This design was run with a modified .lib file in place of the original IHP SG13G2 PDK's. Gate delays, capacitances and power were changed (see the excerpt below), so these are not the results of the original IHP SG13G2. The PDK's .lef, .gds and wire RC files are unchanged.

## config.mk

```make
export PLATFORM = ihp-sg13g2
export DESIGN_NAME = axi4_wr_burst_gen_flat
export DESIGN_NICKNAME = d
export VERILOG_FILES = /design/src/rtl/axi4_wr_burst_gen_if.sv /design/src/rtl/axi4_wr_burst_gen.sv /design/src/flat_wrapper.sv
export SDC_FILE = /design/constraint.sdc
export NUM_CORES = 1
export LEC_CHECK = 0
export ABC_AREA = 0
export BUFFER_PORTS_ARGS = -buffer_cell sg13g2_buf_4
export CAP_MARGIN = 40
export CORE_MARGIN = 20
export CORE_UTILIZATION = 50
export CTS_BUF_LIST = sg13g2_buf_4 sg13g2_buf_8
export CTS_CLUSTER_SIZE = 5
export DETAILED_ROUTE_END_ITERATION = 8
export LIB_FILES = /design/modified/sg13g2_stdcell_typ_1p20V_25C.lib
export PLACE_DENSITY = 0.79
export SLEW_MARGIN = 25
export SYNTH_ARGS = -nofsm -noshare
export SYNTH_HDL_FRONTEND = slang
export SYNTH_SLANG_ARGS = --single-unit
```

## constraint.sdc

```tcl
create_clock -name clk -period 2.9 [get_ports clk]
set_clock_uncertainty 0.1 [all_clocks]
set_input_delay 0.435 -clock clk [delete_from_list [all_inputs] [get_ports clk]]
set_output_delay 0.435 -clock clk [all_outputs]
set_load 0.02 [all_outputs]
```

## src/rtl/axi4_wr_burst_gen_if.sv

```systemverilog
// ---------------------------------------------------------------------------
// axi4_wr_burst_gen_if
// AXI4 write-channel bundle (AW, W, B) shared by the write burst generator and
// whatever slave model or protocol monitor sits on the same bus.
//   master modport : drives AW/W payload + valids and bready
//   slave  modport : drives awready, wready and the B response
// ---------------------------------------------------------------------------
interface axi4_wr_burst_gen_if #(
    parameter int ADDR_W = 32,
    parameter int DATA_W = 64,
    parameter int ID_W   = 4
);
    // AW channel
    logic                awvalid;
    logic                awready;
    logic [ADDR_W-1:0]   awaddr;
    logic [7:0]          awlen;
    logic [2:0]          awsize;
    logic [1:0]          awburst;
    logic [ID_W-1:0]     awid;
    // W channel
    logic                wvalid;
    logic                wready;
    logic [DATA_W-1:0]   wdata;
    logic [DATA_W/8-1:0] wstrb;
    logic                wlast;
    // B channel
    logic                bvalid;
    logic                bready;
    logic [1:0]          bresp;
    logic [ID_W-1:0]     bid;

    modport master (
        output awvalid, awaddr, awlen, awsize, awburst, awid,
        output wvalid, wdata, wstrb, wlast,
        output bready,
        input  awready, wready, bvalid, bresp, bid
    );

    modport slave (
        input  awvalid, awaddr, awlen, awsize, awburst, awid,
        input  wvalid, wdata, wstrb, wlast,
        input  bready,
        output awready, wready, bvalid, bresp, bid
    );
endinterface

```

## src/rtl/axi4_wr_burst_gen.sv

```systemverilog
// ---------------------------------------------------------------------------
// axi4_wr_burst_gen
// AXI4 write-master stimulus engine. Takes one burst command at a time and
// plays it out as one AW handshake, awlen+1 INCR W beats carrying
// seed, seed+1, ... and one B response, then reports a completion pulse.
// VALID and payload only change on the cycle after a handshake, so every
// burst is protocol-legal.
//
// Ports
//   clk, rst        : clock, asynchronous active-high reset
//   cmd_*_i/_o      : burst command (addr, len, id, seed) with valid/ready
//   done_valid_o    : one-cycle completion pulse
//   done_resp_o     : captured bresp (SLVERR when the watchdog fires)
//   done_id_err_o   : bid did not match the issued awid
//   axi             : AXI4 AW/W/B channels, master side
//
// Optional build macro AXI4_WR_TIMEOUT_EN: adds a B-response watchdog that
// completes the burst with SLVERR after TO_CYCLES cycles in B without bvalid.
// Without it the block waits in B indefinitely.
// ---------------------------------------------------------------------------
module axi4_wr_burst_gen #(
    parameter int ADDR_W    = 32,
    parameter int DATA_W    = 64,
    parameter int ID_W      = 4,
    parameter int TO_CYCLES = 1024
) (
    input  logic              clk,
    input  logic              rst,
    input  logic              cmd_valid_i,
    output logic              cmd_ready_o,
    input  logic [ADDR_W-1:0] cmd_addr_i,
    input  logic [7:0]        cmd_len_i,
    input  logic [ID_W-1:0]   cmd_id_i,
    input  logic [DATA_W-1:0] cmd_seed_i,
    output logic              done_valid_o,
    output logic [1:0]        done_resp_o,
    output logic              done_id_err_o,
    axi4_wr_burst_gen_if.master axi
);
    localparam logic [2:0] SIZE_C = 3'($clog2(DATA_W / 8));

    typedef enum logic [1:0] {S_IDLE, S_AW, S_W, S_B} state_e;

    state_e            state_q;
    logic [ADDR_W-1:0] addr_q;
    logic [7:0]        len_q;
    logic [7:0]        beat_q;
    logic [ID_W-1:0]   id_q;
    logic [DATA_W-1:0] wdata_q;
    logic              awvalid_q;
    logic              wvalid_q;
    logic              wlast_q;
    logic              bready_q;
    logic              done_valid_q;
    logic [1:0]        done_resp_q;
    logic              done_id_err_q;

`ifdef AXI4_WR_TIMEOUT_EN
    localparam int TO_W = $clog2(TO_CYCLES + 1);
    logic [TO_W-1:0] to_cnt_q;
`else
    logic to_unused;
    assign to_unused = (TO_CYCLES != 0);
`endif

    always_ff @(posedge clk or posedge rst) begin
        if (rst) begin
            state_q       <= S_IDLE;
            addr_q        <= '0;
            len_q         <= '0;
            beat_q        <= '0;
            id_q          <= '0;
            wdata_q       <= '0;
            awvalid_q     <= 1'b0;
            wvalid_q      <= 1'b0;
            wlast_q       <= 1'b0;
            bready_q      <= 1'b0;
            done_valid_q  <= 1'b0;
            done_resp_q   <= 2'b00;
            done_id_err_q <= 1'b0;
`ifdef AXI4_WR_TIMEOUT_EN
            to_cnt_q      <= '0;
`endif
        end else begin
            done_valid_q <= 1'b0;
            case (state_q)
                S_IDLE: begin
                    if (cmd_valid_i) begin
                        addr_q    <= cmd_addr_i;
                        len_q     <= cmd_len_i;
                        id_q      <= cmd_id_i;
                        wdata_q   <= cmd_seed_i;
                        beat_q    <= '0;
                        awvalid_q <= 1'b1;
                        state_q   <= S_AW;
                    end
                end
                S_AW: begin
                    if (axi.awready) begin
                        awvalid_q <= 1'b0;
                        wvalid_q  <= 1'b1;
                        wlast_q   <= (len_q == 8'd0);
                        state_q   <= S_W;
                    end
                end
                S_W: begin
                    // wvalid is always high here, so wready alone is a handshake
                    if (axi.wready) begin
                        if (wlast_q) begin
                            wvalid_q <= 1'b0;
                            wlast_q  <= 1'b0;
                            bready_q <= 1'b1;
                            state_q  <= S_B;
`ifdef AXI4_WR_TIMEOUT_EN
                            to_cnt_q <= '0;
`endif
                        end else begin
                            // data tracks seed+beat incrementally; the beat
                            // count stops at len, so 256-beat bursts never wrap
                            beat_q  <= beat_q + 8'd1;
                            wdata_q <= wdata_q + DATA_W'(1);
                            wlast_q <= ((beat_q + 8'd1) == len_q);
                        end
                    end
                end
                S_B: begin
                    if (axi.bvalid) begin
                        bready_q      <= 1'b0;
                        done_valid_q  <= 1'b1;
                        done_resp_q   <= axi.bresp;
                        done_id_err_q <= (axi.bid != id_q);
                        state_q       <= S_IDLE;
                    end
`ifdef AXI4_WR_TIMEOUT_EN
                    // bvalid in the same cycle takes priority above
                    else if (to_cnt_q == TO_W'(TO_CYCLES - 1)) begin
                        bready_q      <= 1'b0;
                        done_valid_q  <= 1'b1;
                        done_resp_q   <= 2'b10;
                        done_id_err_q <= 1'b0;
                        state_q       <= S_IDLE;
                    end else begin
                        to_cnt_q <= to_cnt_q + TO_W'(1);
                    end
`endif
                end
                default: state_q <= S_IDLE;
            endcase
        end
    end

    assign cmd_ready_o   = (state_q == S_IDLE);
    assign done_valid_o  = done_valid_q;
    assign done_resp_o   = done_resp_q;
    assign done_id_err_o = done_id_err_q;

    assign axi.awvalid = awvalid_q;
    assign axi.awaddr  = addr_q;
    assign axi.awlen   = len_q;
    assign axi.awsize  = SIZE_C;
    assign axi.awburst = 2'b01;
    assign axi.awid    = id_q;
    assign axi.wvalid  = wvalid_q;
    assign axi.wdata   = wdata_q;
    assign axi.wstrb   = '1;
    assign axi.wlast   = wlast_q;
    assign axi.bready  = bready_q;
endmodule

```

## src/flat_wrapper.sv

```systemverilog
// flat-port wrapper written by rule: the top's interface ports become plain ports
module axi4_wr_burst_gen_flat 
#(
    parameter int ADDR_W    = 32,
    parameter int DATA_W    = 64,
    parameter int ID_W      = 4,
    parameter int TO_CYCLES = 1024
)
  (clk, rst, cmd_valid_i, cmd_ready_o, cmd_addr_i, cmd_len_i, cmd_id_i, cmd_seed_i, done_valid_o, done_resp_o, done_id_err_o, axi_awvalid, axi_awaddr, axi_awlen, axi_awsize, axi_awburst, axi_awid, axi_wvalid, axi_wdata, axi_wstrb, axi_wlast, axi_bready, axi_awready, axi_wready, axi_bvalid, axi_bresp, axi_bid);
  axi4_wr_burst_gen_if #(.ADDR_W(ADDR_W), .DATA_W(DATA_W), .ID_W(ID_W)) axi_i ();
  input  logic clk;
  input  logic rst;
  input  logic cmd_valid_i;
  output logic cmd_ready_o;
  input  logic [ADDR_W-1:0] cmd_addr_i;
  input  logic [7:0] cmd_len_i;
  input  logic [ID_W-1:0] cmd_id_i;
  input  logic [DATA_W-1:0] cmd_seed_i;
  output logic done_valid_o;
  output logic [1:0] done_resp_o;
  output logic done_id_err_o;
  output wire logic [$bits(axi_i.awvalid)-1:0] axi_awvalid;
  output wire logic [$bits(axi_i.awaddr)-1:0] axi_awaddr;
  output wire logic [$bits(axi_i.awlen)-1:0] axi_awlen;
  output wire logic [$bits(axi_i.awsize)-1:0] axi_awsize;
  output wire logic [$bits(axi_i.awburst)-1:0] axi_awburst;
  output wire logic [$bits(axi_i.awid)-1:0] axi_awid;
  output wire logic [$bits(axi_i.wvalid)-1:0] axi_wvalid;
  output wire logic [$bits(axi_i.wdata)-1:0] axi_wdata;
  output wire logic [$bits(axi_i.wstrb)-1:0] axi_wstrb;
  output wire logic [$bits(axi_i.wlast)-1:0] axi_wlast;
  output wire logic [$bits(axi_i.bready)-1:0] axi_bready;
  input wire logic [$bits(axi_i.awready)-1:0] axi_awready;
  input wire logic [$bits(axi_i.wready)-1:0] axi_wready;
  input wire logic [$bits(axi_i.bvalid)-1:0] axi_bvalid;
  input wire logic [$bits(axi_i.bresp)-1:0] axi_bresp;
  input wire logic [$bits(axi_i.bid)-1:0] axi_bid;
  assign axi_awvalid = axi_i.awvalid;
  assign axi_awaddr = axi_i.awaddr;
  assign axi_awlen = axi_i.awlen;
  assign axi_awsize = axi_i.awsize;
  assign axi_awburst = axi_i.awburst;
  assign axi_awid = axi_i.awid;
  assign axi_wvalid = axi_i.wvalid;
  assign axi_wdata = axi_i.wdata;
  assign axi_wstrb = axi_i.wstrb;
  assign axi_wlast = axi_i.wlast;
  assign axi_bready = axi_i.bready;
  assign axi_i.awready = axi_awready;
  assign axi_i.wready = axi_wready;
  assign axi_i.bvalid = axi_bvalid;
  assign axi_i.bresp = axi_bresp;
  assign axi_i.bid = axi_bid;
  axi4_wr_burst_gen #(.ADDR_W(ADDR_W), .DATA_W(DATA_W), .ID_W(ID_W), .TO_CYCLES(TO_CYCLES)) u_core (.clk(clk), .rst(rst), .cmd_valid_i(cmd_valid_i), .cmd_ready_o(cmd_ready_o), .cmd_addr_i(cmd_addr_i), .cmd_len_i(cmd_len_i), .cmd_id_i(cmd_id_i), .cmd_seed_i(cmd_seed_i), .done_valid_o(done_valid_o), .done_resp_o(done_resp_o), .done_id_err_o(done_id_err_o), .axi(axi_i));
endmodule
```

## ihp-sg13g2_excerpts/config.mk

```make
# Some lines of ihp-sg13g2/config.mk
# A value set with ?= is a default, which the design's own settings replace.
export DONT_USE_CELLS += \
sg13g2_lgcp_1 \
sg13g2_sighold \
sg13g2_slgcp_1 \
sg13g2_dfrbp_2
export CORE_MARGIN ?= 17.5
export PLACE_DENSITY ?= 0.65
export MIN_ROUTING_LAYER    ?= Metal2
export MAX_ROUTING_LAYER    ?= Metal5
```

## ihp-sg13g2_excerpts/tech.lef

```lef
# Some lines of ihp-sg13g2/lef/sg13g2_tech.lef
LAYER Metal2
  TYPE ROUTING ;
  DIRECTION VERTICAL ;
  PITCH 0.48 ;
  WIDTH 0.20 ;
END Metal2
LAYER Metal3
  TYPE ROUTING ;
  DIRECTION HORIZONTAL ;
  PITCH 0.42 ;
  WIDTH 0.20 ;
END Metal3
LAYER Metal4
  TYPE ROUTING ;
  DIRECTION VERTICAL ;
  PITCH 0.48 ;
  WIDTH 0.20 ;
END Metal4
LAYER Metal5
  TYPE ROUTING ;
  DIRECTION HORIZONTAL ;
  PITCH 0.42 ;
  WIDTH 0.20 ;
END Metal5
# Some lines of ihp-sg13g2/lef/sg13g2_stdcell.lef
SITE CoreSite
  CLASS CORE ;
  SIZE 0.48 BY 3.78 ;
END CoreSite
```

## ihp-sg13g2_excerpts/setRC.tcl

```tcl
# Some lines of ihp-sg13g2/setRC.tcl
# Resistance in kohm and capacitance in pF, per um of wire. Final timing uses extracted values instead.
set_layer_rc -layer Metal2 -resistance 2.53519E-03 -capacitance 1.69121E-04
set_layer_rc -layer Metal3 -resistance 1.54329E-03 -capacitance 1.82832E-04
set_layer_rc -layer Metal4 -resistance 6.31424E-04 -capacitance 1.66454E-04
set_layer_rc -layer Metal5 -resistance 6.84051E-04 -capacitance 8.57431E-05
set_wire_rc -signal -resistance 2.07259E-03 -capacitance 1.73072E-04
set_wire_rc -clock -resistance 2.48603E-03 -capacitance 1.44812E-04
```

## ihp-sg13g2_excerpts/modified/cells.lib

```liberty
/* modified .lib (not the original values) */
/* Excerpt of the modified library that the flow read. It holds, for a selection of cell families,
   the type with the most total area after synthesis of the first run. Some cells of the worst setup
   path after synthesis of the first run are included. Delay tables are given for some arcs of that
   path, cut to the rows and columns near its slews and loads. The other tables are samples, cut to
   their first index points. Other cells, attributes and tables are omitted. */
/* /design/modified/sg13g2_stdcell_typ_1p20V_25C.lib (modified) */
library (sg13g2_stdcell_typ_1p20V_25C) {
  delay_model : table_lookup;
  capacitive_load_unit (1,pf);
  leakage_power_unit : "1pW";
  time_unit : "1ns";
  voltage_unit : "1V";
  nom_voltage : 1.2;
  power_lut_template (POWER_7x7ds1) {
    variable_1 : input_transition_time;
    variable_2 : total_output_net_capacitance;
  }
  lu_table_template (TIMING_DELAY_7x7ds1) {
    variable_1 : input_net_transition;
    variable_2 : total_output_net_capacitance;
  }
  power_lut_template (passive_POWER_7x1ds1) {
    variable_1 : input_transition_time;
  }
  cell (sg13g2_a21oi_1) {
    area : 9.072;
    cell_leakage_power : 152.254;
    pin (Y) {
      direction : "output";
      function : "!((A1*A2)+B1)";
      max_capacitance : 0.3;
      timing () {
        related_pin : "A1";
        timing_sense : negative_unate;
        timing_type : combinational;
        cell_rise (TIMING_DELAY_7x7ds1) {
          index_1 ("0.0186, 0.0966, 0.174");
          index_2 ("0.001, 0.0234, 0.039");
          values ( \
            "0.0248624, 0.0947126, 0.14243", \
            "0.0385033, 0.111916, 0.159858", \
            "0.0459704, 0.12638, 0.174932" \
          );
        }
      }
    }
    pin (A1) {
      direction : "input";
      capacitance : 0.00352629;
      rise_capacitance : 0.00349353;
      fall_capacitance : 0.00355905;
    }
    pin (A2) {
      direction : "input";
      capacitance : 0.0035679;
      rise_capacitance : 0.00362211;
      fall_capacitance : 0.0035137;
    }
    pin (B1) {
      direction : "input";
      capacitance : 0.0033676;
      rise_capacitance : 0.0034501;
      fall_capacitance : 0.00328511;
    }
  }
  cell (sg13g2_and4_1) {
    area : 14.5152;
    cell_leakage_power : 232.421;
    pin (X) {
      direction : "output";
      function : "(A*B*C*D)";
      max_capacitance : 0.3;
      timing () {
        related_pin : "A";
        timing_sense : positive_unate;
        timing_type : combinational;
        cell_rise (TIMING_DELAY_7x7ds1) {
          index_1 ("0.0186, 0.0966");
          index_2 ("0.001, 0.0234");
          values ( \
            "0.0659941, 0.114057", \
            "0.0834388, 0.1319" \
          );
        }
      }
    }
    pin (A) {
      direction : "input";
      capacitance : 0.00241717;
      rise_capacitance : 0.00240353;
      fall_capacitance : 0.0024308;
    }
    pin (B) {
      direction : "input";
      capacitance : 0.00254571;
      rise_capacitance : 0.00258087;
      fall_capacitance : 0.00251054;
    }
    pin (C) {
      direction : "input";
      capacitance : 0.00254101;
      rise_capacitance : 0.00258567;
      fall_capacitance : 0.00249636;
    }
    pin (D) {
      direction : "input";
      capacitance : 0.00254913;
      rise_capacitance : 0.00260342;
      fall_capacitance : 0.00249484;
    }
  }
  cell (sg13g2_buf_1) {
    area : 7.2576;
    cell_leakage_power : 126.865;
    pin (X) {
      direction : "output";
      function : "A";
      max_capacitance : 0.3;
    }
    pin (A) {
      direction : "input";
      capacitance : 0.002535;
      rise_capacitance : 0.00256786;
      fall_capacitance : 0.00250214;
    }
  }
  cell (sg13g2_buf_8) {
    area : 23.5872;
    pin (X) {
      direction : "output";
      function : "A";
      max_capacitance : 2.4;
      timing () {
        related_pin : "A";
        timing_sense : positive_unate;
        timing_type : combinational;
        cell_rise (TIMING_DELAY_7x7ds1) {
          index_1 ("0.0186, 0.0966, 0.174");
          index_2 ("0.001, 0.1872, 0.312");
          values ( \
            "0.0446963, 0.102969, 0.138062", \
            "0.0749428, 0.134156, 0.16913", \
            "0.0946208, 0.155405, 0.190304" \
          );
        }
      }
    }
    pin (A) {
      direction : "input";
      capacitance : 0.00959367;
      rise_capacitance : 0.00975391;
      fall_capacitance : 0.00943345;
    }
  }
  cell (sg13g2_dfrbpq_1) {
    area : 48.9888;
    cell_leakage_power : 423.728;
    pin (Q) {
      direction : "output";
      function : "IQ";
      max_capacitance : 0.3;
      timing () {
        related_pin : "CLK";
        timing_sense : non_unate;
        timing_type : rising_edge;
        cell_rise (TIMING_DELAY_7x7ds1) {
          index_1 ("0.0186, 0.0966");
          index_2 ("0.0234, 0.039");
          values ( \
            "0.192754, 0.230439", \
            "0.225941, 0.263727" \
          );
        }
      }
    }
    pin (CLK) {
      direction : "input";
      capacitance : 0.00379446;
      rise_capacitance : 0.00406801;
      fall_capacitance : 0.00347532;
      internal_power () {
        rise_power (passive_POWER_7x1ds1) {
          index_1 ("0.0186, 0.0966, 0.174");
          values ( \
            "0.00729089, 0.00703593, 0.00705335" \
          );
        }
      }
    }
    pin (D) {
      direction : "input";
      capacitance : 0.00194488;
      rise_capacitance : 0.00193106;
      fall_capacitance : 0.00195872;
    }
    pin (RESET_B) {
      direction : "input";
      capacitance : 0.00696872;
      rise_capacitance : 0.00698233;
      fall_capacitance : 0.00695738;
    }
    ff (IQ,IQN) {
      clear : "RESET_B'";
      clocked_on : "CLK";
      next_state : "D";
    }
  }
  cell (sg13g2_inv_1) {
    area : 5.4432;
    cell_leakage_power : 80.0141;
    pin (Y) {
      direction : "output";
      function : "!(A)";
      max_capacitance : 0.3;
      timing () {
        related_pin : "A";
        timing_sense : negative_unate;
        timing_type : combinational;
        cell_rise (TIMING_DELAY_7x7ds1) {
          index_1 ("0.0186, 0.0966");
          index_2 ("0.001, 0.0234");
          values ( \
            "0.0108993, 0.0449954", \
            "0.0211117, 0.0675109" \
          );
        }
      }
    }
    pin (A) {
      direction : "input";
      capacitance : 0.00309685;
      rise_capacitance : 0.00315274;
      fall_capacitance : 0.00304097;
    }
  }
  cell (sg13g2_mux2_1) {
    area : 18.144;
    cell_leakage_power : 229.095;
    pin (X) {
      direction : "output";
      function : "(!S*A0)+(S*A1)";
      max_capacitance : 0.3;
      timing () {
        related_pin : "A0";
        timing_sense : positive_unate;
        timing_type : combinational;
        cell_rise (TIMING_DELAY_7x7ds1) {
          index_1 ("0.0186, 0.0966");
          index_2 ("0.001, 0.0234");
          values ( \
            "0.0505456, 0.0957274", \
            "0.0732667, 0.118661" \
          );
        }
      }
      internal_power () {
        related_pin : "S";
        rise_power (POWER_7x7ds1) {
          index_1 ("0.0186, 0.0966, 0.174");
          index_2 ("0.001, 0.0234");
          values ( \
            "0.00744295, 0.00775504", \
            "0.00736805, 0.00766432", \
            "0.00734247, 0.00758068" \
          );
        }
      }
    }
    pin (A0) {
      direction : "input";
      capacitance : 0.00278055;
      rise_capacitance : 0.00282301;
      fall_capacitance : 0.00273808;
    }
    pin (A1) {
      direction : "input";
      capacitance : 0.00288461;
      rise_capacitance : 0.0029269;
      fall_capacitance : 0.00284232;
    }
    pin (S) {
      direction : "input";
      capacitance : 0.00505031;
      rise_capacitance : 0.00509659;
      fall_capacitance : 0.00500403;
    }
  }
  cell (sg13g2_nand3_1) {
    area : 9.072;
    cell_leakage_power : 106.365;
    pin (Y) {
      direction : "output";
      function : "!(A*B*C)";
      max_capacitance : 0.3;
    }
    pin (A) {
      direction : "input";
      capacitance : 0.00345572;
      rise_capacitance : 0.00349889;
      fall_capacitance : 0.00341256;
    }
    pin (B) {
      direction : "input";
      capacitance : 0.00361139;
      rise_capacitance : 0.00373789;
      fall_capacitance : 0.00348488;
    }
    pin (C) {
      direction : "input";
      capacitance : 0.003575;
      rise_capacitance : 0.0037203;
      fall_capacitance : 0.00342971;
    }
  }
  cell (sg13g2_nand4_1) {
    area : 10.8864;
    pin (Y) {
      direction : "output";
      function : "!(A*B*C*D)";
      max_capacitance : 0.3;
      timing () {
        related_pin : "A";
        timing_sense : negative_unate;
        timing_type : combinational;
        cell_fall (TIMING_DELAY_7x7ds1) {
          index_1 ("0.174, 0.3294, 0.6408");
          index_2 ("0.001, 0.0234");
          values ( \
            "0.0813624, 0.242196", \
            "0.102452, 0.290259", \
            "0.13335, 0.366693" \
          );
        }
      }
      timing () {
        related_pin : "C";
        timing_sense : negative_unate;
        timing_type : combinational;
        cell_fall (TIMING_DELAY_7x7ds1) {
          index_1 ("0.0186, 0.0966, 0.174");
          index_2 ("0.001, 0.0234");
          values ( \
            "0.0633518, 0.205691", \
            "0.083872, 0.229682", \
            "0.0982104, 0.250536" \
          );
        }
      }
    }
    pin (A) {
      direction : "input";
      capacitance : 0.00344524;
      rise_capacitance : 0.00348296;
      fall_capacitance : 0.0034075;
    }
    pin (B) {
      direction : "input";
      capacitance : 0.00361241;
      rise_capacitance : 0.00372838;
      fall_capacitance : 0.00349643;
    }
    pin (C) {
      direction : "input";
      capacitance : 0.00363488;
      rise_capacitance : 0.0037661;
      fall_capacitance : 0.00350366;
    }
    pin (D) {
      direction : "input";
      capacitance : 0.00359921;
      rise_capacitance : 0.00374552;
      fall_capacitance : 0.0034529;
    }
  }
  cell (sg13g2_nor2_1) {
    area : 7.2576;
    cell_leakage_power : 120.239;
    pin (Y) {
      direction : "output";
      function : "!(A+B)";
      max_capacitance : 0.3;
    }
    pin (A) {
      direction : "input";
      capacitance : 0.00343597;
      rise_capacitance : 0.00340376;
      fall_capacitance : 0.00346817;
    }
    pin (B) {
      direction : "input";
      capacitance : 0.00329854;
      rise_capacitance : 0.00338183;
      fall_capacitance : 0.00321523;
    }
  }
  cell (sg13g2_nor4_2) {
    area : 21.7728;
    pin (Y) {
      direction : "output";
      function : "!(A+B+C+D)";
      max_capacitance : 0.6;
      timing () {
        related_pin : "A";
        timing_sense : negative_unate;
        timing_type : combinational;
        cell_rise (TIMING_DELAY_7x7ds1) {
          index_1 ("0.0966, 0.174");
          index_2 ("0.001, 0.0468");
          values ( \
            "0.0765296, 0.230787", \
            "0.0858558, 0.241726" \
          );
        }
      }
    }
    pin (A) {
      direction : "input";
      capacitance : 0.00650753;
      rise_capacitance : 0.00643236;
      fall_capacitance : 0.0065827;
    }
    pin (B) {
      direction : "input";
      capacitance : 0.00646039;
      rise_capacitance : 0.00644079;
      fall_capacitance : 0.00647998;
    }
    pin (C) {
      direction : "input";
      capacitance : 0.00640943;
      rise_capacitance : 0.00644117;
      fall_capacitance : 0.00637769;
    }
    pin (D) {
      direction : "input";
      capacitance : 0.00625339;
      rise_capacitance : 0.00646211;
      fall_capacitance : 0.00604466;
    }
  }
  cell (sg13g2_o21ai_1) {
    area : 9.072;
    cell_leakage_power : 143.103;
    pin (Y) {
      direction : "output";
      function : "!((A1+A2)*B1)";
      max_capacitance : 0.3;
      timing () {
        related_pin : "A1";
        timing_sense : negative_unate;
        timing_type : combinational;
        cell_rise (TIMING_DELAY_7x7ds1) {
          index_1 ("0.0186, 0.0966");
          index_2 ("0.001, 0.0234");
          values ( \
            "0.0675099, 0.225863", \
            "0.0963018, 0.258592" \
          );
        }
      }
      internal_power () {
        related_pin : "B1";
        rise_power (POWER_7x7ds1) {
          index_1 ("0.0186, 0.0966, 0.174");
          index_2 ("0.001, 0.0234");
          values ( \
            "0.00158805, 0.00206962", \
            "0.00144423, 0.0018483", \
            "0.00158327, 0.00171265" \
          );
        }
      }
    }
    pin (A1) {
      direction : "input";
      capacitance : 0.00451788;
      rise_capacitance : 0.004642;
      fall_capacitance : 0.00439375;
    }
    pin (A2) {
      direction : "input";
      capacitance : 0.0044764;
      rise_capacitance : 0.0047269;
      fall_capacitance : 0.0042259;
    }
    pin (B1) {
      direction : "input";
      capacitance : 0.0043009;
      rise_capacitance : 0.00442149;
      fall_capacitance : 0.00418032;
    }
  }
  cell (sg13g2_or3_1) {
    area : 12.7008;
    cell_leakage_power : 129.238;
    pin (X) {
      direction : "output";
      function : "(A+B+C)";
      max_capacitance : 0.3;
    }
    pin (A) {
      direction : "input";
      capacitance : 0.00282771;
      rise_capacitance : 0.00283924;
      fall_capacitance : 0.00281619;
    }
    pin (B) {
      direction : "input";
      capacitance : 0.00275512;
      rise_capacitance : 0.00279517;
      fall_capacitance : 0.00271506;
    }
    pin (C) {
      direction : "input";
      capacitance : 0.00261936;
      rise_capacitance : 0.00272434;
      fall_capacitance : 0.00251439;
    }
  }
  cell (sg13g2_or4_1) {
    area : 14.5152;
    pin (X) {
      direction : "output";
      function : "(A+B+C+D)";
      max_capacitance : 0.3;
      timing () {
        related_pin : "D";
        timing_sense : positive_unate;
        timing_type : combinational;
        cell_fall (TIMING_DELAY_7x7ds1) {
          index_1 ("0.0186, 0.0966, 0.174");
          index_2 ("0.001, 0.0234");
          values ( \
            "0.0858374, 0.138738", \
            "0.101611, 0.154728", \
            "0.116234, 0.169594" \
          );
        }
      }
    }
    pin (A) {
      direction : "input";
      capacitance : 0.00282076;
      rise_capacitance : 0.00283511;
      fall_capacitance : 0.0028064;
    }
    pin (B) {
      direction : "input";
      capacitance : 0.00272189;
      rise_capacitance : 0.00276015;
      fall_capacitance : 0.00268365;
    }
    pin (C) {
      direction : "input";
      capacitance : 0.00268619;
      rise_capacitance : 0.00274175;
      fall_capacitance : 0.00263063;
    }
    pin (D) {
      direction : "input";
      capacitance : 0.0025967;
      rise_capacitance : 0.00271036;
      fall_capacitance : 0.00248303;
    }
  }
  cell (sg13g2_tiehi) {
    area : 7.2576;
    cell_leakage_power : 84.1958;
    pin (L_HI) {
      direction : "output";
      function : "1";
    }
  }
  cell (sg13g2_xor2_1) {
    area : 14.5152;
    cell_leakage_power : 131.22;
    pin (X) {
      direction : "output";
      function : "(A^B)";
      max_capacitance : 0.3;
      timing () {
        related_pin : "A";
        timing_sense : non_unate;
        timing_type : combinational;
        cell_rise (TIMING_DELAY_7x7ds1) {
          index_1 ("0.0186, 0.0966, 0.174");
          index_2 ("0.001, 0.0234, 0.039");
          values ( \
            "0.0540281, 0.175414, 0.25855", \
            "0.0803524, 0.205866, 0.289273", \
            "0.096462, 0.2315, 0.315605" \
          );
        }
      }
    }
    pin (A) {
      direction : "input";
      capacitance : 0.00626234;
      rise_capacitance : 0.00633688;
      fall_capacitance : 0.0061878;
    }
    pin (B) {
      direction : "input";
      capacitance : 0.00559781;
      rise_capacitance : 0.00568628;
      fall_capacitance : 0.00550935;
    }
  }
}
```

(results with the modified .lib)
Word level (Yosys, flattened, before mapping)
Cells that the tools add are included.

Flip-flop bits (word level): 126. Output and inout bits: 130. Logic and storage cells: 71.

Muxes and demuxes: 31. Add/subtract/negate cells: 2. Reductions and logical operators: 14. Eq/ne operators: 11.

Operator list (count): two-way mux 64 bit (3); one-hot mux 64 bit (2 select lines) (1); adder 64 x 1 -> 64 bit (second input constant) (1); two-way mux 8 bit (3); one-hot mux 8 bit (2 select lines) (1); two-way mux 1 bit (13); AND reduction 4 bit (3); two-way mux 2 bit (5); inequality test 2 bit (second input constant) (5); adder 8 x 1 -> 8 bit (second input constant) (1); equality test 8 bit (1); zero test 8 bit (1); one-hot mux 1 bit (2 select lines) (4); one-hot mux 2 bit (4 select lines) (1); nonzero test 2 bit (4); AND reduction 3 bit (2); AND reduction 5 bit (1); equality test 2 bit (second input constant) (2); inequality test 4 bit (1); AND reduction 2 bit (2); equality test 2 x 1 -> 1 bit (second input constant) (1); zero test 2 bit (1); inequality test 2 x 1 -> 1 bit (second input constant) (1).

Depth between registers and ports, before layout
Gate-level depths: netlist of the first run.

Depth in word-level cells: 5. Mapped depth: 9. Mapped depth without buffers: 6.

Worst setup path after synthesis of the first run
No wires, ideal clock.

Kind: flip-flop to flip-flop. Start: register u_core.wdata_q[0] (netlist: u_core.axi.wdata[0]). End: register u_core.wdata_q[62] (netlist: u_core.axi.wdata[62]). Clock period less this slack: 1.304 ns. Path slack: 1.596 ns. Data arrival time: 1.101 ns. Library setup time: 0.103 ns. Buffers on the path: 2. Stages on the path, launching flop included: 9. Required time: 2.697 ns. Path through: dfrbpq_1 buf_8 and4_1 buf_8 nand4_1 nor4_2 nand4_1 or4_1 nand4_1.

Word-level cells in the longest chain between the ends: 4.

Ends and longest elaborated chain: start: declaration (RTL line axi4_wr_burst_gen.sv:49) `logic [DATA_W-1:0] wdata_q;`; start signal: assignment (RTL line axi4_wr_burst_gen.sv:92) `wdata_q <= cmd_seed_i;`; start signal: assignment (RTL line axi4_wr_burst_gen.sv:121) `wdata_q <= wdata_q + DATA_W'(1);`; adder 64 x 1 -> 64 bit (RTL line axi4_wr_burst_gen.sv:121); two-way mux 64 bit (RTL line axi4_wr_burst_gen.sv:109) `if (wlast_q) begin`; two-way mux 64 bit (RTL line axi4_wr_burst_gen.sv:108) `if (axi.wready) begin`; one-hot mux 64 bit (2 select lines) (RTL line axi4_wr_burst_gen.sv:86) `case (state_q)`.

No other way between the ends. The select of a mux whose other input is x is not followed. A chain may end at the register's enable or synchronous reset.

Worst setup path in the final report of the first run
Start: register u_core.wdata_q[0] (netlist: u_core.axi.wdata[0]). End: register u_core.wdata_q[36] (netlist: u_core.axi.wdata[36]).

Same word-level chain as after synthesis.

Use of the excerpt's cells after synthesis of the first run
Cells by type: dfrbpq_1 (count 126, total area 6172.6 sq um); mux2_1 (count 49, total area 889.1 sq um); o21ai_1 (count 89, total area 807.4 sq um); buf_1 (count 71, total area 515.3 sq um); a21oi_1 (count 53, total area 480.8 sq um); nand3_1 (count 44, total area 399.2 sq um); nor2_1 (count 51, total area 370.1 sq um); nand4_1 (count 27, total area 293.9 sq um); inv_1 (count 37, total area 201.4 sq um); and4_1 (count 9, total area 130.6 sq um); or3_1 (count 8, total area 101.6 sq um); xor2_1 (count 7, total area 101.6 sq um); buf_8 (count 3, total area 70.8 sq um); or4_1 (count 4, total area 58.1 sq um); nor4_2 (count 1, total area 21.8 sq um); tiehi (count 1, total area 7.3 sq um); other types (17) (count 209, total area 2127.3 sq um); total (count 789, total area 12748.8 sq um).

Slew, load and delay along the worst setup path after synthesis of the first run
No wires, ideal clock.

Kind: flip-flop to flip-flop. Clock arrival at the launching flip-flop: 0.0000 ns.

Arc by arc: dfrbpq_1 (timing arc CLK->Q, transitions rise->rise, slew at the input 0.0000 ns, load 0.0298 pF, cell delay 0.2002 ns, arrival at the output 0.2002 ns); buf_8 (timing arc A->X, transitions rise->rise, slew at the input 0.1118 ns, load 0.0276 pF, cell delay 0.0873 ns, arrival at the output 0.2875 ns); and4_1 (timing arc A->X, transitions rise->rise, slew at the input 0.0251 ns, load 0.0098 pF, cell delay 0.0862 ns, arrival at the output 0.3737 ns); buf_8 (timing arc A->X, transitions rise->rise, slew at the input 0.0383 ns, load 0.0233 pF, cell delay 0.0593 ns, arrival at the output 0.4331 ns); nand4_1 (timing arc C->Y, transitions rise->fall, slew at the input 0.0208 ns, load 0.0135 pF, cell delay 0.1432 ns, arrival at the output 0.5763 ns); nor4_2 (timing arc A->Y, transitions fall->rise, slew at the input 0.1547 ns, load 0.0321 pF, cell delay 0.1892 ns, arrival at the output 0.7655 ns); nand4_1 (timing arc A->Y, transitions rise->fall, slew at the input 0.1827 ns, load 0.0150 pF, cell delay 0.1843 ns, arrival at the output 0.9498 ns); or4_1 (timing arc D->X, transitions fall->fall, slew at the input 0.1708 ns, load 0.0035 pF, cell delay 0.1216 ns, arrival at the output 1.0714 ns); nand4_1 (timing arc B->Y, transitions fall->rise, slew at the input 0.0276 ns, load 0.0019 pF, cell delay 0.0298 ns, arrival at the output 1.1012 ns).

Data arrival time: 1.1012 ns. Required time: 2.6967 ns. Path slack: 1.5955 ns.

(results with the modified .lib)
==> results_dict.tcl, run 1 <==
set metrics [dict create \
    grt_antenna_before_repair 0 \
    chipWidth_um 199.7 \
    cts_hold_buf 0 \
    clkSinkCount 126 \
    setup_tns_ps 0 \
    setup_viol 0 \
    floorplan.core_area_sq_um 24700 \
    metal4WireLength_um 1014 \
    final_hold_viol_count 0 \
    grt_pass1_vias 7102 \
    cts.repair_timing.setup_buffer_count 0 \
    detailroute.via_count 6951 \
    drt_iter0_drc 430 \
    rsz0062_at_grt "no" \
    gr-usage-all-layers_pct 11.17 \
    timing_max_transition_violations_final 0 \
    max_freq_ghz 0.6274 \
    metal3_wirelength_um 14530 \
    globalRouteOverflowTotal 0 \
    worst-endpoint-arrival_ps 1630 \
    crit_path_cells "buf_1 > nand4_1 > nor3_1 > nand3_1 > nor4_1 > o21ai_1 > a22oi_1" \
    synth_area_per_cell_sq_um 16.16 \
    timing.critical_path.from_type "register" \
    insertion_delay_of_the_later_clocked_pin_in_the_worst_skew_pair_ps 240 \
    synth.top_cells.by_area "sg13g2_dfrbpq_1 48%, sg13g2_mux2_1 7.0%, sg13g2_o21ai_1 6.3%" \
    total_power_uw 7506 \
    violations "fanout limit" \
    grt_first_pass_wirelength_um 51240 \
    grt_start_max_net_pins 17 \
    pre_repair_dr_iteration_count 4 \
    place_worst_setup_slack_ps 1126 \
    final_layout_size_suffix_gt1_share_pct 26.62 \
    fin_nets 1213 \
    leakage_uw 0.7694 \
    final_period_minus_worst_setup_slack_ps 1594 \
    critical_path.endpoint_type "register" \
    yosysSeqAreaShare_pct 48.42 \
    diodes 0 \
    ctsResizeCount 0 \
    tritoncts "built" \
    min-delay-path-class "register to register" \
    worst-slew-pin-transition_ps 362.4 \
    number_of_buffer_cells_added_on_primary_ports 236 \
    post-route-drc-count 0 \
    timing.critical_path.slowest_stage_cell "sg13g2_nand3_1" \
    instance_count_of_the_mapped_netlist 789 \
    dieArea_sq_um 39870 \
    number_of_cell_rows 41 \
    timing.max_slew.rel_slack_pct 85.55 \
    globalplace.congestion 0.5711 \
    setup_slack_ps 1306 \
    detail_route.wl_per_cell_um 31.00 \
    detailed_place_hpwl_um 26760 \
    die_height_um 199.7 \
    floorplan.initialDensity_pct 51.62 \
    pins_over_their_fanout_limit 1 \
    maximum_capacitance_violations 0 \
    synthDominantAreaCellType "sg13g2_dfrbpq_1" \
    fin_crit_sh_pct 54.96 \
    viasPerCell 6.360 \
    synth_top_area_share_pct 48.42 \
    status "complete, but fails checks" \
    clock_transition_at_the_registers_of_the_reported_paths_ps 20 \
    instance_area_at_placement_sq_um 16250 \
    postRouteAntennaNets 0 \
    synth_seq_cells 126 \
    detail_route.wirelength.metal2_um 18310 \
    layout-area-overhead-vs-synth_pct 36.74 \
    power.density_cell_area_nw_per_um2 430.5 \
    numCtsBuffers 49 \
    well_tap_count 0 \
    clock_tree_buf_depth 3 \
    ys_warn_count 1 \
    io-pin-count 250 \
    cpPeakStageDelay_ps 290 \
    peakVddDrop_v 0.004034 \
    maximum_fanout_along_the_worst_path 7 \
    h-tree-depth 5 \
    yosys.cell_types.count 33 \
    criticalPathCategory "register to register" \
    postLayoutCellArea_sq_um 17430 \
    critPathRequiredTime_ps 2940 \
    totalWireLength_um 33890 \
    root_buffer "sg13g2_buf_8" \
    synth.cell_area_sq_um 12750 \
]
[placed cells by master (no fill, tap or decap), types with 2 or more instances in the layout]
master	instances
sg13g2_or3_1	8
sg13g2_and4_1	9
sg13g2_a21oi_1	53
sg13g2_nand3b_1	8
sg13g2_nor2_1	51
sg13g2_or4_1	4
sg13g2_and2_1	7
sg13g2_or2_1	10
sg13g2_xnor2_1	5
sg13g2_buf_1	80
sg13g2_nand2b_1	11
sg13g2_nor2b_1	6
sg13g2_nand3_1	44
sg13g2_tiehi	11
sg13g2_mux2_1	49
sg13g2_tielo	2
sg13g2_nand2_1	45
sg13g2_buf_8	49
sg13g2_a22oi_1	27
sg13g2_xor2_1	7
sg13g2_dfrbpq_1	126
sg13g2_inv_1	37
sg13g2_and3_1	6
sg13g2_buf_4	238
sg13g2_o21ai_1	89
sg13g2_nor3_1	31
sg13g2_buf_2	2
sg13g2_a221oi_1	10
sg13g2_nor4_1	19
sg13g2_a21o_1	19
sg13g2_nand4_1	27
[through the flow]
stage                     utilization, %  hold WS, ps  cells
after floorplan                        -        135.8    800
after global placement             65.79        135.3   1042
after detailed placement           65.79        133.5   1042
after CTS                          70.59        137.6   1093
after global routing               70.59        150.9   1093
final                              70.59        141.8   1093
[per-layer routing]
metal | up-vias | global-route usage [%] | part of all wire (%)
Metal2 | 3225 | 29.22 | 54
Metal5 | - | 0 | 0.10
Metal1 | 3524 | - | -
Metal4 | 4 | 0.1235 | 3.0
Metal3 | 198 | 16.76 | 43
[synthesized netlist by cell type, drive strengths merged]
cell and n:
nand2 46, inv 37, or4 4, nor3 31
nor4 20, mux2 49, tiehi 1, a22oi 27
and4 9, a21oi 53, xnor2 5, nand3b 8
or3 8, dfrbpq 126, o21ai 89, and3 6
a221oi 10, xor2 7, nor2 51, mux4 1
nor2b 6, tielo 1, or2 10, nand2b 11
nand3 44, nand4 27, buf 76, and2 7
a21o 19
[state kept, by name, summed over array words and instances (netlist names)]
register / cells
u_core.axi.awaddr: 32
u_core.axi.awid: 4
u_core.axi.awlen: 8
u_core.axi.awvalid: 1
u_core.axi.bready: 1
u_core.axi.wdata: 64
u_core.axi.wlast: 1
u_core.axi.wvalid: 1
u_core.beat_q: 8
u_core.done_id_err_o: 1
u_core.done_resp_o: 2
u_core.done_valid_o: 1
u_core.state_q: 2
[final timing paths]
| path | slack, ps | end | cells past startpoint | startpoint |
|---|---|---|---|---|
| max in group asynchronous | 1610 | u_core.axi.awaddr[21]$_DFFE_PP0P_ | 6 | rst |
| min in group asynchronous | 320 | u_core.axi.wdata[33]$_DFFE_PP0P_ | 2 | rst |
| worst max-delay path | 1310 | u_core.axi.wdata[36]$_DFFE_PP0P_ | 7 | u_core.axi.wdata[0]$_DFFE_PP0P_ |
| worst max register to register | 1310 | u_core.axi.wdata[36]$_DFFE_PP0P_ | 7 | u_core.axi.wdata[0]$_DFFE_PP0P_ |
| worst min-delay path | 140 | u_core.axi.wdata[20]$_DFFE_PP0P_ | 2 | u_core.axi.wdata[20]$_DFFE_PP0P_ |
| worst min register to register | 140 | u_core.axi.wdata[20]$_DFFE_PP0P_ | 2 | u_core.axi.wdata[20]$_DFFE_PP0P_ |
[area by class of cell]
class	count	area, sq um
inverters	37	201.4
flip-flops and latches	126	6173
repair buffers	318	4024
fillers	1150	7263
clock buffers	51	1185
multi-input cells	548	5757
tie cells	13	94.35
[kinds of logic (layout without fill, tap and decap cells)]
logic type | Yosys count | after routing | share of synthesized area, %
other | 2 | 13 | 0.1139
flip-flops | 126 | 126 | 48.42
multiplexers | 50 | 50 | 7.273
AND/OR/NAND/NOR | 288 | 288 | 21.08
AO/OA/AOI/OAI | 198 | 198 | 15.43
XOR/XNOR | 12 | 12 | 1.366
buffers and inverters | 113 | 406 | 6.319
[worst max-delay path: cells and delay by family, from the launching register on]
| family | cells | cell delay (ps) |
|---|---|---|
| DFF | 1 | 160 |
| buffers and inverters | 1 | 130 |
| and+or+nand+nor | 4 | 950 |
| AOI/OAI and AO/OA | 2 | 140 |
[where the power goes]
group          total, uW  internal, uW  switching, uW
Sequential          2870          2280            590
Combinational       3170          1160           2010
Clock               1470           795            678
Power figures use the tool's default switching activity.
==> run 2, diff against run 1 <==
- ABC_AREA: 0 -> 1
- CORE_UTILIZATION: 50 -> 49
- PLACE_DENSITY: 0.79 -> 0.8
- clock period: 2.9 -> 1.4 ns (I/O delays scaled with it)
(results with the modified .lib)
==> run 2 against run 1 <==
The flow finishes with violations (fanout limit, setup timing). Critical path depth grew 10. Non-clock buffer count is 127 higher. Combinational power rose by 120%. Flip-flop and latch count did not move. Routed wire length rose by 8.0%. Sequential power rose by 100%. Critical endpoint is now u_core.axi.wdata[59]$_DFFE_PP0P_. Cell area up 15%. Count of clock-buffer cells in the layout unchanged. Global-route usage barely moved. Clock power grew 110%.
==> results_dict.tcl, run 2 <==
set metrics [dict create \
    maximum_fanout_along_the_worst_path 4 \
    number_of_cell_rows 42 \
    layout.cells.most_common "sg13g2_inv_1" \
    layout.cells.non_filler 1426 \
    gr-usage-all-layers_pct 11.17 \
    critical_path.most_common_cell "sg13g2_nand2_2" \
    metal4WireLength_um 1271 \
    postRouteAntennaNets 0 \
    synth_seq_cells 126 \
    root_buffer "sg13g2_buf_8" \
    synthSimpleGateAreaFrac_pct 17.65 \
    setup_slack_ps -74.38 \
    h-tree-depth 5 \
    status "complete, but fails checks" \
    layout-area-overhead-vs-synth_pct 51.38 \
    floorplan.initialDensity_pct 51.02 \
    worst-slew-pin-transition_ps 259.7 \
    rsz0062_at_grt "yes" \
    leakage_uw 0.7093 \
    min-delay-path-class "input port to register" \
    detailed_place_hpwl_um 26400 \
    timing.critical_path.from_type "register" \
    totalWireLength_um 36610 \
    pre_repair_dr_iteration_count 5 \
    crit_path_cells "nand2_2 > nor4_2 > nand2_2 > nor4_2 > nand2_2 > nor4_2 > nand2_2 > nor4_2 > nand2_2 > nor3_2 > nand3_1 > buf_2 > nor3_2 > nor2_1 > nand2b_1 > a22oi_1 > inv_1" \
    ys_warn_count 1 \
    tritoncts "built" \
    globalplace.congestion 0.6217 \
    floorplan.core_area_sq_um 26060 \
    fin_crit_sh_pct 105.3 \
    detailroute.via_count 7742 \
    final_hold_viol_count 0 \
    criticalPathCategory "register to register" \
    yosys.cell_types.count 28 \
    clkSinkCount 126 \
    timing_max_transition_violations_final 0 \
    synth.top_cells.by_area "sg13g2_dfrbpq_1 46%, sg13g2_inv_1 11%, sg13g2_a21oi_1 8.8%" \
    grt_start_max_net_pins 17 \
    number_of_buffer_cells_added_on_primary_ports 236 \
    synth_area_per_cell_sq_um 13.74 \
    power.density_cell_area_nw_per_um2 784.3 \
    synthMuxAreaShare_pct 4.913 \
    synthMostInstantiatedCell "sg13g2_inv_1" \
    die_height_um 204.7 \
    globalRouteOverflowTotal 0 \
    io-pin-count 250 \
    leading_cell_types_in_the_layout_fill_and_taps_excluded "252 x sg13g2_inv_1, 241 x sg13g2_buf_4, 125 x sg13g2_dfrbpq_1, 116 x sg13g2_a21oi_1, 114 x sg13g2_nor2_1" \
    critPathRequiredTime_ps 1450 \
    clock_transition_at_the_registers_of_the_reported_paths_ps 20 \
    grt_antenna_before_repair 0 \
    synth_top_area_share_pct 46.43 \
    violations "fanout limit, setup timing" \
    yosysSeqAreaShare_pct 46.43 \
    yosys.area_share.xor_xnor_pct 3.057 \
    setup_viol 17 \
    insertion_delay_of_the_later_clocked_pin_in_the_worst_skew_pair_ps 250 \
    cpPeakStageDelay_ps 160 \
    multi_input_comb_area_sq_um 5559 \
    synthDominantAreaCellType "sg13g2_dfrbpq_1" \
    peakVddDrop_v 0.01155 \
    synth_compound_gate_area_share_pct 14.30 \
    final_period_minus_worst_setup_slack_ps 1474 \
    max_freq_ghz 0.6783 \
    worst_hold_slack_ps 24.14 \
    instance_count_of_the_mapped_netlist 968 \
    timing.critical_path.slowest_stage_cell "sg13g2_dfrbpq_2" \
    drt_iter0_drc 505 \
    synth.cell_area_sq_um 13300 \
    synth_comb_area_leader "simple AND/OR/NAND/NOR gates" \
    post-route-drc-count 0 \
    diodes 0 \
    dominantRegCellSynth "sg13g2_dfrbpq_1" \
    pins_over_their_fanout_limit 1 \
    dieArea_sq_um 41910 \
    setup_tns_ps -537.7 \
    detail_route.wl_per_cell_um 25.67 \
    metal3_wirelength_um 15990 \
    worst-endpoint-arrival_ps 1530 \
    number_of_flip_flops_in_the_largest_register 64 \
    nFillCells 1062 \
    clock_tree_buf_depth 3 \
    place.detailed.instances 1283 \
    synth.top_cells.by_count "261 x sg13g2_inv_1, 129 x sg13g2_a21oi_1, 126 x sg13g2_dfrbpq_1" \
    critical_path.endpoint_type "register" \
    final_layout_size_suffix_gt1_share_pct 28.05 \
    fin_nets 1546 \
    viasPerCell 5.429 \
    well_tap_count 0 \
    chipWidth_um 204.7 \
    final-seq-area_sq_um 6174 \
    grt_pass1_vias 7756 \
    maximum_capacitance_violations 0 \
    numCtsBuffers 49 \
    detail_route.wirelength.metal2_um 19330 \
    timing.max_slew.rel_slack_pct 89.64 \
    grt_first_pass_wirelength_um 53880 \
]
run 2: worst paths after layout:
kind	from	endpoint	slack, ps	cells after the start
worst max-delay path	u_core.axi.wdata[1]$_DFFE_PP0P_	u_core.axi.wdata[59]$_DFFE_PP0P_	-70	17
worst min-delay path	cmd_addr_i[31]	u_core.axi.awaddr[31]$_DFFE_PP0P_	20	2
worst max register to register	u_core.axi.wdata[1]$_DFFE_PP0P_	u_core.axi.wdata[59]$_DFFE_PP0P_	-70	17
worst min register to register	u_core.axi.awvalid$_DFFE_PP0P_	u_core.axi.awvalid$_DFFE_PP0P_	140	2
max in group asynchronous	rst	u_core.axi.wdata[13]$_DFFE_PP0P_	720	4
min in group asynchronous	rst	u_core.axi.awaddr[6]$_DFFE_PP0P_	170	3
run 2: cell type report:
type,count,area share [%]
clock buffer,51,5.887
inverter,262,7.176
multi-input combinational,529,27.62
sequential,126,30.68
tie,13,0.4688
timing repair buffer,445,28.17
run 2: timing repair:
item / in CTS / in global routing
setup buffers: 13 / 19
hold buffers: 46 / 23
setup endpoints to repair: 14 / 44
pin swaps: 7 / 24
hold endpoints to repair: 46 / 23
resized for setup: 11 / 59
run 2: cell families (layout without fill, tap and decap cells):
family,after synthesis,in the layout
XOR/XNOR,28,28
AO/OA/AOI/OAI,195,195
flip-flops,126,126
AND/OR/NAND/NOR,270,270
other,2,13
multiplexers,36,36
buffers and inverters,311,758
run 2: metal layers:
metal,vias up,share of wire [%],track usage (%)
Metal2,3480,53,27.68
Metal3,225,44,17.92
Metal5,-,0.055,0
Metal4,2,3.5,0.1896
Metal1,4035,-,-
run 2: metrics by stage:
stage | instance area (sq um) | total power, uW | setup slack [ps] | utilization (%)
6_report | 20130 | 15780 | -74.38 | 77.23
2_1_floorplan | 13400 | 9519 | -63.92 | -
3_3_place_gp | 17350 | 12180 | -3.286 | 66.57
3_5_place_dp | 17350 | 12360 | -53.16 | 66.57
4_1_cts | 19430 | 15560 | -37.98 | 74.53
5_1_grt | 20130 | 16870 | -213.2 | 77.23
run 2: critical path, delay by kind of cell (launching register included):
family                 cells  cell delay, ps
buffers and inverters      2             120
flip-flops                 1             160
AO/OA/AOI/OAI              1              40
AND/OR/NAND/NOR           14             970
run 2: power by group:
group / internal [uW] / total [uW] / switching [uW]
clock network: 1650 / 3070 / 1430
registers: 4760 / 5780 / 1020
logic: 2490 / 6930 / 4450
